==> config.mk <==
export PLATFORM = asap7
export DESIGN_NAME = decode_stage
export DESIGN_NICKNAME = d
export VERILOG_FILES = /design/src/rtl/cpu8_pkg.sv /design/src/rtl/regfile_4x8.sv /design/src/rtl/decode_stage.sv
export SDC_FILE = /design/constraint.sdc
export NUM_CORES = 1
export LEC_CHECK = 0
export BUFFER_PORTS_ARGS = -buffer_cell BUFx2_ASAP7_75t_R
export CORE_MARGIN = 1.5
export CORE_UTILIZATION = 50
export CORNER = WC
export DETAILED_ROUTE_END_ITERATION = 8
export PLACE_DENSITY = 0.75
export SKIP_LAST_GASP = 1
export SYNTH_ARGS = -nofsm -noshare
export SYNTH_HDL_FRONTEND = slang
export SYNTH_SLANG_ARGS = --single-unit
export TNS_END_PERCENT = 1
==> constraint.sdc <==
# times in ps, capacitances in fF
create_clock -name clk -period 350 [get_ports clk]
set_input_delay 35 -clock clk [delete_from_list [all_inputs] [get_ports clk]]
set_output_delay 35 -clock clk [all_outputs]
set_load 5 [all_outputs]
==> src/rtl/cpu8_pkg.sv <==
// Shared types for the 8-bit datapath: widths, ALU opcodes,
// instruction field positions and the decode-to-execute bundle.
package cpu8_pkg;

   localparam int DATA_W   = 8;
   localparam int NUM_REGS = 4;
   localparam int REG_AW   = 2;

   localparam int OP_MSB  = 7;
   localparam int OP_LSB  = 6;
   localparam int RD_MSB  = 5;
   localparam int RD_LSB  = 4;
   localparam int RS2_MSB = 3;
   localparam int RS2_LSB = 2;
   localparam int IMM_MSB = 1;
   localparam int IMM_LSB = 0;

   typedef enum logic [1:0] {
      ALU_ADD = 2'b00,
      ALU_SUB = 2'b01,
      ALU_SLL = 2'b10,
      ALU_AND = 2'b11
   } alu_op_e;

   typedef struct packed {
      alu_op_e             op;
      logic [REG_AW-1:0]   rd;
      logic [1:0]          imm;
      logic [DATA_W-1:0]   d1;
      logic [DATA_W-1:0]   d2;
   } id_ex_t;

endpackage

==> src/rtl/regfile_4x8.sv <==
// 4 x 8-bit register file: two combinational read ports, one write port.
// Ports: ra1/ra2 -> rd1/rd2 reads; we/wa/wd write. WB_BYPASS_EN forwards wd.
module regfile_4x8
   import cpu8_pkg::*;
(
   input  logic              clk,
   input  logic              rst_n,
   input  logic [REG_AW-1:0] ra1,
   input  logic [REG_AW-1:0] ra2,
   output logic [DATA_W-1:0] rd1,
   output logic [DATA_W-1:0] rd2,
   input  logic              we,
   input  logic [REG_AW-1:0] wa,
   input  logic [DATA_W-1:0] wd
);

   logic [DATA_W-1:0] regs [NUM_REGS];

   always_ff @(posedge clk or negedge rst_n) begin
      if (!rst_n) begin
         for (int i = 0; i < NUM_REGS; i++) begin
            regs[i] <= '0;
         end
      end else if (we) begin
         regs[wa] <= wd;
      end
   end

   always_comb begin
      rd1 = regs[ra1];
      rd2 = regs[ra2];
`ifdef WB_BYPASS_EN
      // same-cycle writeback is visible to the reader
      if (we && (wa == ra1)) rd1 = wd;
      if (we && (wa == ra2)) rd2 = wd;
`endif
   end

endmodule

==> src/rtl/decode_stage.sv <==
// Decode + operand fetch with a per-register pending scoreboard.
// Ports: instr valid/ready in, ex_* slot valid/ready out, wb_* writeback in. Option: WB_BYPASS_EN.
module decode_stage
   import cpu8_pkg::*;
(
   input  logic              clk,
   input  logic              rst_n,
   input  logic              instr_valid,
   input  logic [7:0]        instr,
   output logic              instr_ready,
   output logic              ex_valid,
   input  logic              ex_ready,
   output logic [DATA_W-1:0] rs_data1,
   output logic [DATA_W-1:0] rs_data2,
   output logic [1:0]        immediate,
   output logic [1:0]        alu_op,
   output logic [REG_AW-1:0] ex_rd,
   input  logic              wb_en,
   input  logic [REG_AW-1:0] wb_addr,
   input  logic [DATA_W-1:0] wb_data
);

   logic [REG_AW-1:0]   f_rd;
   logic [REG_AW-1:0]   f_rs2;
   logic [1:0]          f_imm;
   alu_op_e             f_op;
   logic [DATA_W-1:0]   rd1;
   logic [DATA_W-1:0]   rd2;
   logic [NUM_REGS-1:0] pending;
   logic [NUM_REGS-1:0] pend_chk;
   logic [NUM_REGS-1:0] pending_n;
   logic                hazard;
   logic                accept;
   id_ex_t              slot;

   assign f_op  = alu_op_e'(instr[OP_MSB:OP_LSB]);
   assign f_rd  = instr[RD_MSB:RD_LSB];
   assign f_rs2 = instr[RS2_MSB:RS2_LSB];
   assign f_imm = instr[IMM_MSB:IMM_LSB];

   regfile_4x8 u_rf (
      .clk   (clk),
      .rst_n (rst_n),
      .ra1   (f_rd),
      .ra2   (f_rs2),
      .rd1   (rd1),
      .rd2   (rd2),
      .we    (wb_en),
      .wa    (wb_addr),
      .wd    (wb_data)
   );

   always_comb begin
      pend_chk = pending;
`ifdef WB_BYPASS_EN
      // the forwarded value resolves the dependency now
      if (wb_en) pend_chk[wb_addr] = 1'b0;
`endif
   end

   assign hazard      = pend_chk[f_rd] | pend_chk[f_rs2];
   assign instr_ready = (!ex_valid || ex_ready) && !hazard;
   assign accept      = instr_valid && instr_ready;

   // set after clear: a new owner of rd wins over a retiring one
   always_comb begin
      pending_n = pending;
      if (wb_en)  pending_n[wb_addr] = 1'b0;
      if (accept) pending_n[f_rd]    = 1'b1;
   end

   always_ff @(posedge clk or negedge rst_n) begin
      if (!rst_n) begin
         pending  <= '0;
         ex_valid <= 1'b0;
         slot     <= '0;
      end else begin
         pending <= pending_n;
         if (accept) begin
            ex_valid <= 1'b1;
            slot.op  <= f_op;
            slot.rd  <= f_rd;
            slot.imm <= f_imm;
            slot.d1  <= rd1;
            slot.d2  <= rd2;
         end else if (ex_ready) begin
            ex_valid <= 1'b0;
         end
      end
   end

   assign alu_op    = slot.op;
   assign ex_rd     = slot.rd;
   assign immediate = slot.imm;
   assign rs_data1  = slot.d1;
   assign rs_data2  = slot.d2;

endmodule

== Word level (Yosys, flattened, before mapping) ==
Cells that the tools add are included.

* Order comparisons: 9
* Muxes and demuxes: 21
* Bitwise operators: 7
* Reduce and logical (&&, ||, !) cells: 9

{| class="wikitable"
|+ Operators with widths
! kind !! count
|-
| 8-bit two-way mux || 5
|-
| 8-bit binary-select mux with 2-bit select || 2
|-
| 32-bit bitwise mux || 1
|-
| 8-bit demux with 2-bit select || 1
|-
| 3-bit greater-or-equal comparator (second input constant) || 3
|-
| 2-bit by 3-bit less-than comparator with 1-bit output (second input constant) || 3
|-
| 2-bit NOT with 3-bit output || 3
|-
| 4-bit two-way mux || 2
|-
| 1-bit two-way mux || 6
|-
| 1-bit logical AND || 5
|-
| 4-bit AND || 1
|-
| 1-bit binary-select mux with 2-bit select || 2
|-
| 1-bit demux with 2-bit select || 2
|-
| 2-bit by 1-bit greater-or-equal comparator with 1-bit output (second input constant) || 2
|-
| 4-bit NOT || 1
|-
| 4-bit bitwise OR || 1
|-
| 3-bit by 1-bit less-than comparator with 1-bit output (second input constant) || 1
|-
| 1-bit logical NOT || 2
|-
| 2-bit nonzero test || 1
|-
| 1-bit logical OR || 1
|-
| 1-bit bitwise OR || 1
|}

* Register bits after elaboration: 59
* Input port bits: 23
* Output and inout port bits: 24
* Word-level logic and storage cells: 57

== Longest topological paths before layout ==
Gate-level depths: netlist of run 1.

* Depth in word-level cells: 9
* Gate-level depth with buffers: 7
* Mapped depth without buffers: 5

== Hierarchy ==
Synthesis of run 1 repeated with hierarchy kept, for this count alone.

* Cell total of the unflattened synthesis: 372
* Area, all modules: 48.712 um^2

{| class="wikitable"
|+ Modules (own cells, without submodules)
! module !! instances !! cells an instance !! area an instance (um^2) !! sequential area each (um^2)
|-
| regfile_4x8 || 1 || 234 || 29.364 || 12.131
|-
| decode_stage || 1 || 138 || 19.348 || 10.235
|}

== Worst setup path before layout of run 1 ==
Ideal clock, no wire load.

* Kind: reg2reg
* Start point: register pending[1] (netlist: pend_chk[1])
* End point: register slot, in the netlist ex_rd[1]
* Setup time: 34.3 ps
* Arrival: 328.4 ps
* Required time: 315.7 ps
* Setup slack: -12.7 ps
* Cell stages (with the launch flop): 7
* Cell sequence: DFFASRHQNx1 -> AND2x2 -> AO211x2 -> AND4x2 -> BUFx6f -> AND3x1 -> AO21x2

* Longest elaborated chain between the ends: 6
* Elaborated cells on any way between the ends: 8

{| class="wikitable"
|+ Ends and longest elaborated chain
! element !! line !! source
|-
| start, declared || decode_stage.sv:29 || <nowiki>logic [NUM_REGS-1:0] pending;</nowiki>
|-
| start signal, assigned || decode_stage.sv:78 || <nowiki>pending <= pending_n;</nowiki>
|-
| 1-bit binary-select mux with 2-bit select || decode_stage.sv:61 || <nowiki>assign hazard = pend_chk[f_rd] | pend_chk[f_rs2];</nowiki>
|-
| 1-bit two-way mux (implied by the code) || decode_stage.sv:61 ||
|-
| 1-bit bitwise OR (*) || decode_stage.sv:61 ||
|-
| 1-bit logical NOT (*) || decode_stage.sv:62 || <nowiki>assign instr_ready = (!ex_valid || ex_ready) && !hazard;</nowiki>
|-
| 1-bit logical AND (*) || decode_stage.sv:62 ||
|-
| 1-bit logical AND (*) || decode_stage.sv:63 || <nowiki>assign accept = instr_valid && instr_ready;</nowiki>
|-
| end, declared || decode_stage.sv:34 || <nowiki>id_ex_t slot;</nowiki>
|}

Every way passes the cells marked *; elsewhere a longest branch is shown, timed or not. The select of a mux whose other input is x is not followed.
A chain may end at the register's enable or synchronous reset.

== Worst setup path in the final report of run 1 ==
* Start point: register pending[1] (netlist: pend_chk[1])
* End point: output instr_ready

* Longest elaborated chain between the ends: 5
* Elaborated cells on any way between the ends: 7

{| class="wikitable"
|+ Ends and longest elaborated chain
! element !! line !! source
|-
| 1-bit binary-select mux with 2-bit select || decode_stage.sv:61 ||
|-
| 1-bit two-way mux (implied by the code) || decode_stage.sv:61 ||
|-
| 1-bit bitwise OR (*) || decode_stage.sv:61 ||
|-
| 1-bit logical NOT (*) || decode_stage.sv:62 ||
|-
| 1-bit logical AND (*) || decode_stage.sv:62 ||
|-
| end, declared || decode_stage.sv:10 || <nowiki>output logic instr_ready,</nowiki>
|}

Marks and branches as above.

==> results.json, run 1 <==
{
  "grt_pass1_vias": 3082,
  "grt_first_pass_wirelength_um": 1490,
  "grt_use_m2_pct": 17.4,
  "ff2ff_setup_slack_ps": -53,
  "finalSetupViolCount": 28,
  "slew_headroom_pct": 38.1,
  "place_inst": 531,
  "powerDensity_nw_per_um2": 10100,
  "io_pins": 47,
  "grt_use_total_pct": 6.91,
  "rsz0062_at_grt": "yes",
  "finalCritPeriodShare_pct": 116,
  "hp-class": "primary input to register",
  "synthCells": 355,
  "end_kind": "output port",
  "place_congestion": 0.527,
  "crit_type": "register to output port",
  "synth_top_area_cell": "DFFASRHQNx1",
  "worst_slew_pin_slew_ps": 198,
  "synth-seq-cells": 59,
  "diodes": 0,
  "reg2reg_from": "pend_chk[1]$_DFF_PN0_",
  "dieArea_um2": 163,
  "fin_util_pct": 65.2,
  "mostFrequentLayoutCell": "BUFx2",
  "fin_area_um2": 59.9,
  "drcViolationCount": 0,
  "ys_warn_count": 1,
  "die_y_um": 12.8,
  "num_vias": 3405,
  "synthToLayoutAreaGrowth_pct": 25.4,
  "cts.sinks": 59,
  "cp.required_ps": 315,
  "die_w_um": 12.8,
  "r2r-end": "ex_rd[1]$_DFFE_PN0P_",
  "finalMaxSlewViolations": 0,
  "totalWireLength_um": 896,
  "yosys-top-cells-area": "DFFASRHQNx1, AO21x1, NOR2x1, INVx1, OA211x2",
  "path_buf_inv": 1,
  "fmax_ghz": 2.46,
  "grt_max_degree": 31,
  "busiest_layer": "M2",
  "crit_cells": 5,
  "clock_skew_ps": 8.88,
  "ctsHtreeMaxLevel": 3,
  "start_util_pct": 52.0,
  "antenna_left": 0,
  "cts_buffers": 9,
  "drive_gt1_share_pct": 36.8,
  "leakage_nw": 533,
  "insertion_delay_ps": 92,
  "timing.final.crit_period_ps": 407,
  "syn_area_um2": 47.8,
  "start_kind": "register",
  "overflow": 0,
  "drt_iter0_markers": 121,
  "grt_use_m3_pct": 12.5,
  "drt_pass1_iterations": 4,
  "synth_top_area_share_pct": 46.8,
  "fin_total_pwr_w": 0.000603,
  "crit_slowest_cell": "DFFASRHQNx1",
  "clk_pin_slew_ps": 49,
  "worstPathCellList": "AND2x2, AO211x2, AND4x2, AND2x4, BUFx6f",
  "fin_hold_ws_ps": 9.06,
  "syn_avg_cell_area_um2": 0.135,
  "slowest_delay_ps": 100,
  "arrival_ps": 372,
  "wire_per_inst_um": 1.56,
  "setup.worst_path.end": "instr_ready",
  "avgViaCountPerCell": 5.91,
  "critPathTopFamily": "simple AND/OR/NAND/NOR gates",
  "design.core.area_um2": 91.9,
  "fin_cells": 576,
  "synth_seq_area_share_pct": 46.8,
  "finalWorstSetupSlack_ps": -56.6,
  "fp-row-count": 35,
  "status": "finished, violations left",
  "worstRegToRegCells": 7,
  "port-buffer-count": 46,
  "irDropWorstVdd_mv": 4.07,
  "hold_viol": 0,
  "layout_common_cells": "BUFx2, DFFASRHQNx1, TIEHIx1",
  "nets": 524,
  "crit_start": "pend_chk[1]$_DFF_PN0_",
  "ys_types": 24,
  "clockBufferDepth": 2,
  "place_hpwl_um": 667,
  "violations": "negative setup slack",
  "cts-root-buf": "BUFx2",
  "grtUsagem4_pct": 1.72,
  "placed_cell_area_um2": 55.9,
  "crit_fanout": 3,
  "drv_cap": 0,
  "cts_tree": "built"
}
logic make-up after synthesis:
logic type	share of synthesized area (%)
simple gates	22.1
compound gates	21.3
buf+inv	9.73
flops	46.8
other cells	0.0915
area by class of cell:
cell class                 instances  area (um^2)
multi-input combinational        214         20.8
timing repair buffer             100         7.86
tap                               70         2.04
inverter                          58         2.60
fill                             494         32.0
tie                               59         2.58
sequential                        59         22.4
clock inverter                     2        0.160
clock buffer                      14         1.52
worst min-delay path, delay by kind of cell:
| kind | cells | cell delay, ps |
|---|---|---|
| simple gates | 1 | 21 |
| buf+inv | 2 | 49 |
| compound gates | 1 | 26 |
cells in the mapped netlist:
cell / number
AND2x2: 18
AND3x1: 10
AND4x1: 14
AND4x2: 1
AO211x2: 3
AO21x1: 53
AO21x2: 3
AOI21x1: 14
BUFx2: 16
BUFx3: 2
BUFx6f: 5
DFFASRHQNx1: 59
INVx1: 56
INVx2: 1
INVx3: 1
NAND2x1: 22
NAND2x2: 2
NOR2x1: 32
NOR2x2: 1
OA211x2: 17
OA21x2: 6
OAI22x1: 2
OR2x2: 16
TIEHIx1: 1
where the power goes:
part | total (W) | internal, W | switching, W
Clock | 0.000116 | 0.0000599 | 0.0000565
Combinational | 0.000247 | 0.000112 | 0.000135
Sequential | 0.000239 | 0.000205 | 0.0000341
per-stage QoR:
| stage | TNS [ps] | setup slack (ps) |
|---|---|---|
| after floorplan | -140 | -12.7 |
| after global placement | -120 | -17.0 |
| after detailed placement | -195 | -22.4 |
| after global routing | -1386 | -72.6 |
| final | -1026 | -56.6 |
| after CTS | -959 | -57.0 |
layer usage:
layer  routed length [um]  part of all wire [%]
M2                    381                    43
M3                    399                    45
M4                     77                   8.6
M5                     37                   4.1
M6                      0                     0
M7                      0                     0
sequential cells by signal (all words and copies together), names as in the netlist:
signal,cells
rs_data1,8
pend_chk,4
ex_valid,1
u_rf.regs,32
rs_data2,8
ex_rd,2
alu_op,2
immediate,2
how the worst min path moves through the flow:
| stage | start | end | slack (ps) | depth (start not counted) |
|---|---|---|---|---|
| finish | instr[6] | alu_op[0]$_DFFE_PN0P_ | 9 | 4 |
| global route | instr[7] | alu_op[1]$_DFFE_PN0P_ | 3 | 4 |
| CTS | rst_n | u_rf.regs[15]$_DFFE_PN0P_ | 5 | 4 |
| detailed placement | rst_n | u_rf.regs[16]$_DFFE_PN0P_ | 64 | 1 |
| global placement | rst_n | u_rf.regs[13]$_DFFE_PN0P_ | 64 | 1 |
| floorplan | rst_n | alu_op[0]$_DFFE_PN0P_ | 7 | 0 |
repair_timing:
| action | CTS | global route |
|---|---|---|
| cloned | 0 | 0 |
| pin swaps | 5 | 0 |
| gates resized for setup | 6 | 0 |
| setup buffers | 3 | 0 |
| endpoints found under the setup margin | 28 | 28 |
| hold endpoints to repair | 67 | 1 |
| hold buffers | 25 | 1 |
Power figures use the tool's default switching activity.
==> inputs of run 2 (changes only) <==
--- a/config.mk
+++ b/config.mk
@@ -10,7 +10,7 @@
 export CORE_UTILIZATION = 50
 export CORNER = WC
 export DETAILED_ROUTE_END_ITERATION = 8
-export PLACE_DENSITY = 0.75
+export PLACE_DENSITY = 0.72
 export SKIP_LAST_GASP = 1
 export SYNTH_ARGS = -nofsm -noshare
 export SYNTH_HDL_FRONTEND = slang
==> constraint.sdc (replaced) <==
# times in ps, capacitances in fF
create_clock -name clk -period 480 [get_ports clk]
set_input_delay 48 -clock clk [delete_from_list [all_inputs] [get_ports clk]]
set_output_delay 48 -clock clk [all_outputs]
set_load 5 [all_outputs]
==> run 2 against run 1 <==
  * The flow now finishes without violations
  * Critical path depth increased by 1
  * Register-to-register slack gained 76 ps
  * Clock skew is 0.39 ps lower
  * Non-clock buffer count down 23
  * Core utilization shrank 2.4 points
  * First-iteration DRC count shrank 26%
  * Worst setup slack improved by 80 ps
  * Global-route usage barely moved
  * Die area did not move
  * Combinational power decreased by 30%
  * Final area decreased by 3.7%
  * Clock power shrank 25%
  * Largest cell class unchanged
  * Largest power group is now sequential cells
==> results.json, run 2 (synthesized netlist as in run 1, its figures left out) <==
{
  "layout_common_cells": "BUFx2, DFFASRHQNx1, TIEHIx1",
  "die_y_um": 12.8,
  "dieArea_um2": 163,
  "drcViolationCount": 0,
  "ctsHtreeMaxLevel": 3,
  "insertion_delay_ps": 93,
  "cp.required_ps": 545,
  "top_register": "u_rf.regs",
  "io_pins": 47,
  "place_hpwl_um": 670,
  "cts-root-buf": "BUFx2",
  "finalWorstSetupSlack_ps": 22.9,
  "grt_pass1_vias": 3080,
  "grt_use_total_pct": 6.88,
  "wire_per_inst_um": 1.65,
  "fp-row-count": 35,
  "clk_pin_slew_ps": 48,
  "m4_length_um": 72,
  "port-buffer-count": 46,
  "avgViaCountPerCell": 6.07,
  "synthToLayoutAreaGrowth_pct": 20.7,
  "status": "completed",
  "die_w_um": 12.8,
  "mostFrequentLayoutCell": "BUFx2",
  "rsz0062_at_grt": "no",
  "drv_cap": 0,
  "grt_max_degree": 46,
  "arrival_ps": 522,
  "overflow": 0,
  "finalMaxSlewViolations": 0,
  "worst_slew_pin_slew_ps": 250,
  "num_vias": 3358,
  "cts.sinks": 59,
  "critPathTopFamily": "simple AND/OR/NAND/NOR gates",
  "start_kind": "register",
  "fin_total_pwr_w": 0.000434,
  "hp-class": "primary input to asynchronous set/reset pin",
  "powerDensity_nw_per_um2": 7520,
  "irDropWorstVdd_mv": 2.75,
  "crit_slowest_cell": "NAND2x2",
  "crit_fanout": 25,
  "slew_headroom_pct": 21.9,
  "cts_tree": "built",
  "leakage_nw": 493,
  "drt_iter0_markers": 90,
  "slowest_delay_ps": 105,
  "fin_setup_tns_ps": 0,
  "clock_skew_ps": 8.48,
  "fmax_ghz": 2.19,
  "worstPathCellList": "BUFx2, NAND2x1, OA211x2, NOR2x2, NAND2x2, OA21x2",
  "nets": 501,
  "wl_m3_um": 410,
  "diodes": 0,
  "design.core.area_um2": 91.9,
  "timing.final.crit_period_ps": 457,
  "grt_first_pass_wirelength_um": 1490,
  "m2_length_um": 394,
  "cts_buffers": 9,
  "antenna_left": 0,
  "crit_type": "register to register",
  "clockBufferDepth": 2,
  "drt_pass1_iterations": 4,
  "post-place-ws_ps": 47.7,
  "finalCritPeriodShare_pct": 95.2,
  "start_util_pct": 52.0,
  "finalSetupViolCount": 0,
  "end_kind": "register",
  "hold_viol": 0,
  "totalWireLength_um": 911,
  "path_buf_inv": 1,
  "place_congestion": 0.529,
  "largest_register_ffs": 32,
  "drive_gt1_share_pct": 33.5
}
## run 2: changes by cell type in the layout (fill, tap and decap cells not counted), sizes merged
cell	delta
BUF	-23
## run 2: final timing paths
path	from	end	slack (ps)	cells after the start
min in group clk	ex_ready	ex_valid$_DFFE_PN0P_	9	4
worst max-delay path	pend_chk[3]$_DFF_PN0_	rs_data2[0]$_DFFE_PN0P_	23	6
worst min register to register	rs_data1[6]$_DFFE_PN0P_	rs_data1[6]$_DFFE_PN0P_	83	1
worst max register to register	pend_chk[3]$_DFF_PN0_	rs_data2[0]$_DFFE_PN0P_	23	6
worst min-delay path	rst_n	u_rf.regs[13]$_DFFE_PN0P_	0.4	2
max in group asynchronous	rst_n	u_rf.regs[19]$_DFFE_PN0P_	325	3
## run 2: area by class of cell
type / count / area [um^2]
flip-flops and latches: 59 / 22.4
fillers: 515 / 34.2
inverters: 58 / 2.58
multi-input cells: 214 / 20.7
well taps: 70 / 2.04
clock buffers: 14 / 1.59
tie cells: 59 / 2.58
clock inverters: 2 / 0.160
repair buffers: 77 / 5.66
## run 2: report_power, final
| part | internal [W] | switching, W | total, W |
|---|---|---|---|
| clock | 0.0000462 | 0.0000405 | 0.0000867 |
| combinational | 0.0000752 | 0.0000971 | 0.000173 |
| sequential | 0.000150 | 0.0000251 | 0.000175 |
## run 2: per-stage QoR
step           util (%)  instance area, um^2  hold WS, ps  cells
2_1_floorplan         -                 50.3         19.8    413
3_5_place_dp       59.3                 54.5         85.5    517
3_3_place_gp       59.3                 54.5         85.1    517
6_report           62.8                 57.7        0.419    553
4_1_cts            62.6                 57.5         3.62    550
5_1_grt            62.8                 57.7         1.14    553
## run 2: timing repair
| item | 4_1_cts | 5_1_grt |
|---|---|---|
| endpoints found under the setup margin | 1 | 1 |
| hold buffers | 15 | 0 |
| pin swaps | 1 | 1 |
| endpoints found under the hold margin | 82 | 0 |
| setup buffers | 2 | 3 |
| gates resized for setup | 0 | 0 |
| cloned | 0 | 0 |
## run 2: layer usage
metal | global-route usage, % | vias to the layer above | part of all wire, %
M1 | - | 1333 | -
M2 | 16.9 | 1791 | 43
M3 | 12.7 | 197 | 45
M4 | 1.89 | 37 | 7.9
M5 | 2.41 | 0 | 3.7
M6 | 0 | 0 | 0
M7 | 0 | - | 0
==> inputs of run 3 (changes only) <==
--- a/config.mk
+++ b/config.mk
@@ -6,7 +6,7 @@
 export NUM_CORES = 1
 export LEC_CHECK = 0
 export BUFFER_PORTS_ARGS = -buffer_cell BUFx2_ASAP7_75t_R
-export CORE_MARGIN = 1.5
+export CORE_MARGIN = 1
 export CORE_UTILIZATION = 50
 export CORNER = WC
 export DETAILED_ROUTE_END_ITERATION = 8
@@ -14,5 +14,7 @@
 export SKIP_LAST_GASP = 1
 export SYNTH_ARGS = -nofsm -noshare
 export SYNTH_HDL_FRONTEND = slang
+export SYNTH_HIERARCHICAL = 1
+export SYNTH_MINIMUM_KEEP_SIZE = 0
 export SYNTH_SLANG_ARGS = --single-unit
 export TNS_END_PERCENT = 1
==> run 3 against run 2 <==
  * Final area down 0.53%
  * Die area down 14%
  * Area after synthesis up 2.0%
  * Synthesized cell count up 4.8%
  * Clock power down 2.3%
  * Non-clock buffer count down 8
  * Global-route usage up 1.1 points
  * Via count up 5.5%
==> results.json, run 3 <==
{
  "powerDensity_nw_per_um2": 7540,
  "synth_seq_area_share_pct": 45.9,
  "grt_max_degree": 55,
  "crit_type": "register to output port",
  "timing.final.crit_period_ps": 455,
  "io_pins": 47,
  "design.core.area_um2": 95.5,
  "leakage_nw": 489,
  "drcViolationCount": 0,
  "clock_skew_ps": 8.88,
  "drt_pass1_iterations": 4,
  "fmax_ghz": 2.20,
  "yosys-top-cells-area": "DFFASRHQNx1, AO21x1, OA21x2, INVx1, OR3x1",
  "syn_area_um2": 48.7,
  "ys_warn_count": 33,
  "rsz0062_at_grt": "no",
  "finalWorstSetupSlack_ps": 25.0,
  "end_kind": "output port",
  "ctsHtreeMaxLevel": 3,
  "finalMaxSlewViolations": 0,
  "cp.required_ps": 432,
  "setup.worst_path.end": "instr_ready",
  "ys_types": 24,
  "largest_register_ffs": 32,
  "r2r-end": "rs_data2[1]$_DFFE_PN0P_",
  "cts-root-buf": "BUFx2",
  "synthCells": 372,
  "slew_headroom_pct": 25.6,
  "synthToLayoutAreaGrowth_pct": 17.8,
  "synth_top_area_share_pct": 45.9,
  "grt_first_pass_wirelength_um": 1440,
  "layout_common_cells": "BUFx2, INVx1, DFFASRHQNx1, TIEHIx1, AO21x1",
  "insertion_delay_ps": 93,
  "status": "completed",
  "grt_pass1_vias": 3215,
  "crit_start": "pend_chk[2]$_DFF_PN0_",
  "place_hpwl_um": 673,
  "dieArea_um2": 141,
  "fillers": 525,
  "worst_slew_pin_slew_ps": 238,
  "die_y_um": 11.9,
  "hold_viol": 0,
  "register_area_um2": 22.4,
  "clk_pin_slew_ps": 48,
  "fin_hold_ws_ps": 11.6,
  "arrival_ps": 407,
  "antenna_left": 0,
  "async_flop_share_pct": 100,
  "synth_top_area_cell": "DFFASRHQNx1",
  "grt_use_total_pct": 7.98,
  "synthTopCellsByCount": "INVx1, DFFASRHQNx1, AO21x1",
  "reg2reg_from": "pend_chk[2]$_DFF_PN0_",
  "avgViaCountPerCell": 6.31,
  "crit_fanout": 3,
  "syn_avg_cell_area_um2": 0.131,
  "die_w_um": 11.9,
  "ctsResizeCount": 0,
  "diodes": 0,
  "hold_start": "instr[0]",
  "clockBufferDepth": 2,
  "synth_ff_type": "DFFASRHQNx1",
  "drt_iter0_markers": 94,
  "totalWireLength_um": 889,
  "multiInputGateArea_um2": 20.5,
  "overflow": 0,
  "mostFrequentLayoutCell": "BUFx2",
  "wire_per_inst_um": 1.58,
  "top_register": "u_rf/regs",
  "start_util_pct": 51.0,
  "drv_cap": 0,
  "worstRegToRegCells": 6,
  "post-place-ws_ps": 49.3,
  "ff2ff_setup_slack_ps": 26,
  "nets": 507,
  "yosysMostFrequentCell": "INVx1",
  "place_congestion": 0.529,
  "cts.sinks": 59,
  "cts_buffers": 9,
  "finalCritPeriodShare_pct": 94.8,
  "irDropWorstVdd_mv": 2.80,
  "hp-class": "primary input to register",
  "cts_tree": "built",
  "drive_gt1_share_pct": 30.7,
  "fp-row-count": 36,
  "port-buffer-count": 46,
  "synth-seq-cells": 59,
  "fin_setup_tns_ps": 0,
  "finalSetupViolCount": 0,
  "start_kind": "register",
  "num_vias": 3542
}
-- run 3: how the worst min path moves through the flow --
stage / to / slack, ps / cells after the start
after floorplan: alu_op[0]$_DFFE_PN0P_ / 20 / 0
after global placement: pend_chk[1]$_DFF_PN0_ / 84 / 1
final: immediate[0]$_DFFE_PN0P_ / 12 / 3
after CTS: u_rf/regs[3]$_DFFE_PN0P_ / 9 / 3
after detailed placement: pend_chk[1]$_DFF_PN0_ / 84 / 1
after global routing: u_rf/regs[7]$_DFFE_PN0P_ / 4 / 3
-- run 3: timing repair --
| action | CTS | global route |
|---|---|---|
| endpoints found under the hold margin | 65 | 0 |
| setup endpoints to repair | 1 | 0 |
| setup buffers | 3 | 0 |
| hold buffers | 11 | 0 |
-- run 3: worst max-delay path, stage by stage, from the launching register on --
cell	delay, ps
DFFASRHQNx1	108
NAND2x1	19
OA211x2	54
OR4x2	72
NOR2x1	18
BUFx2	43
-- run 3: power by group --
part	internal (W)	leakage (nW)	switching, W	total, W
Combinational	0.0000781	312	0.000101	0.000180
Clock	0.0000436	27.9	0.0000410	0.0000847
Sequential	0.000152	149	0.0000162	0.000168
Total	0.000274	489	0.000159	0.000433
-- run 3: logic make-up after synthesis --
family	Yosys count	synth area share (%)
compound gates	110	22.4
buf+inv	96	11.8
simple gates	105	19.6
other cells	2	0.180
flops	59	45.9
-- run 3: layer usage --
metal,vias to the layer above,wire length [um],share of wire [%],GRT usage (%)
M1,1394,-,-,-
M7,-,0,0,0
M3,222,428,48,15.6
M5,0,28,3.1,2.71
M4,39,95,11,2.33
M2,1887,336,38,18.6
M6,0,0,0,0
-- run 3: final cells by class --
type / instances / area share, %
Timing Repair Buffer: 69 / 8.82
Tap cell: 72 / 3.66
Clock inverter: 2 / 0.279
Clock buffer: 14 / 2.64
Sequential cell: 59 / 39.0
Tie cell: 59 / 4.50
Multi-Input combinational cell: 215 / 35.7
Inverter: 71 / 5.41
-- run 3: through the flow --
step	power, W	cell area (um^2)	instances	utilization (%)
floorplan	0.000314	51.2	429	-
global placement	0.000347	54.7	531	57.2
detailed placement	0.000350	54.7	531	57.2
CTS	0.000435	57.4	561	60.1
global route	0.000448	57.4	561	60.1
finish	0.000433	57.4	561	60.1
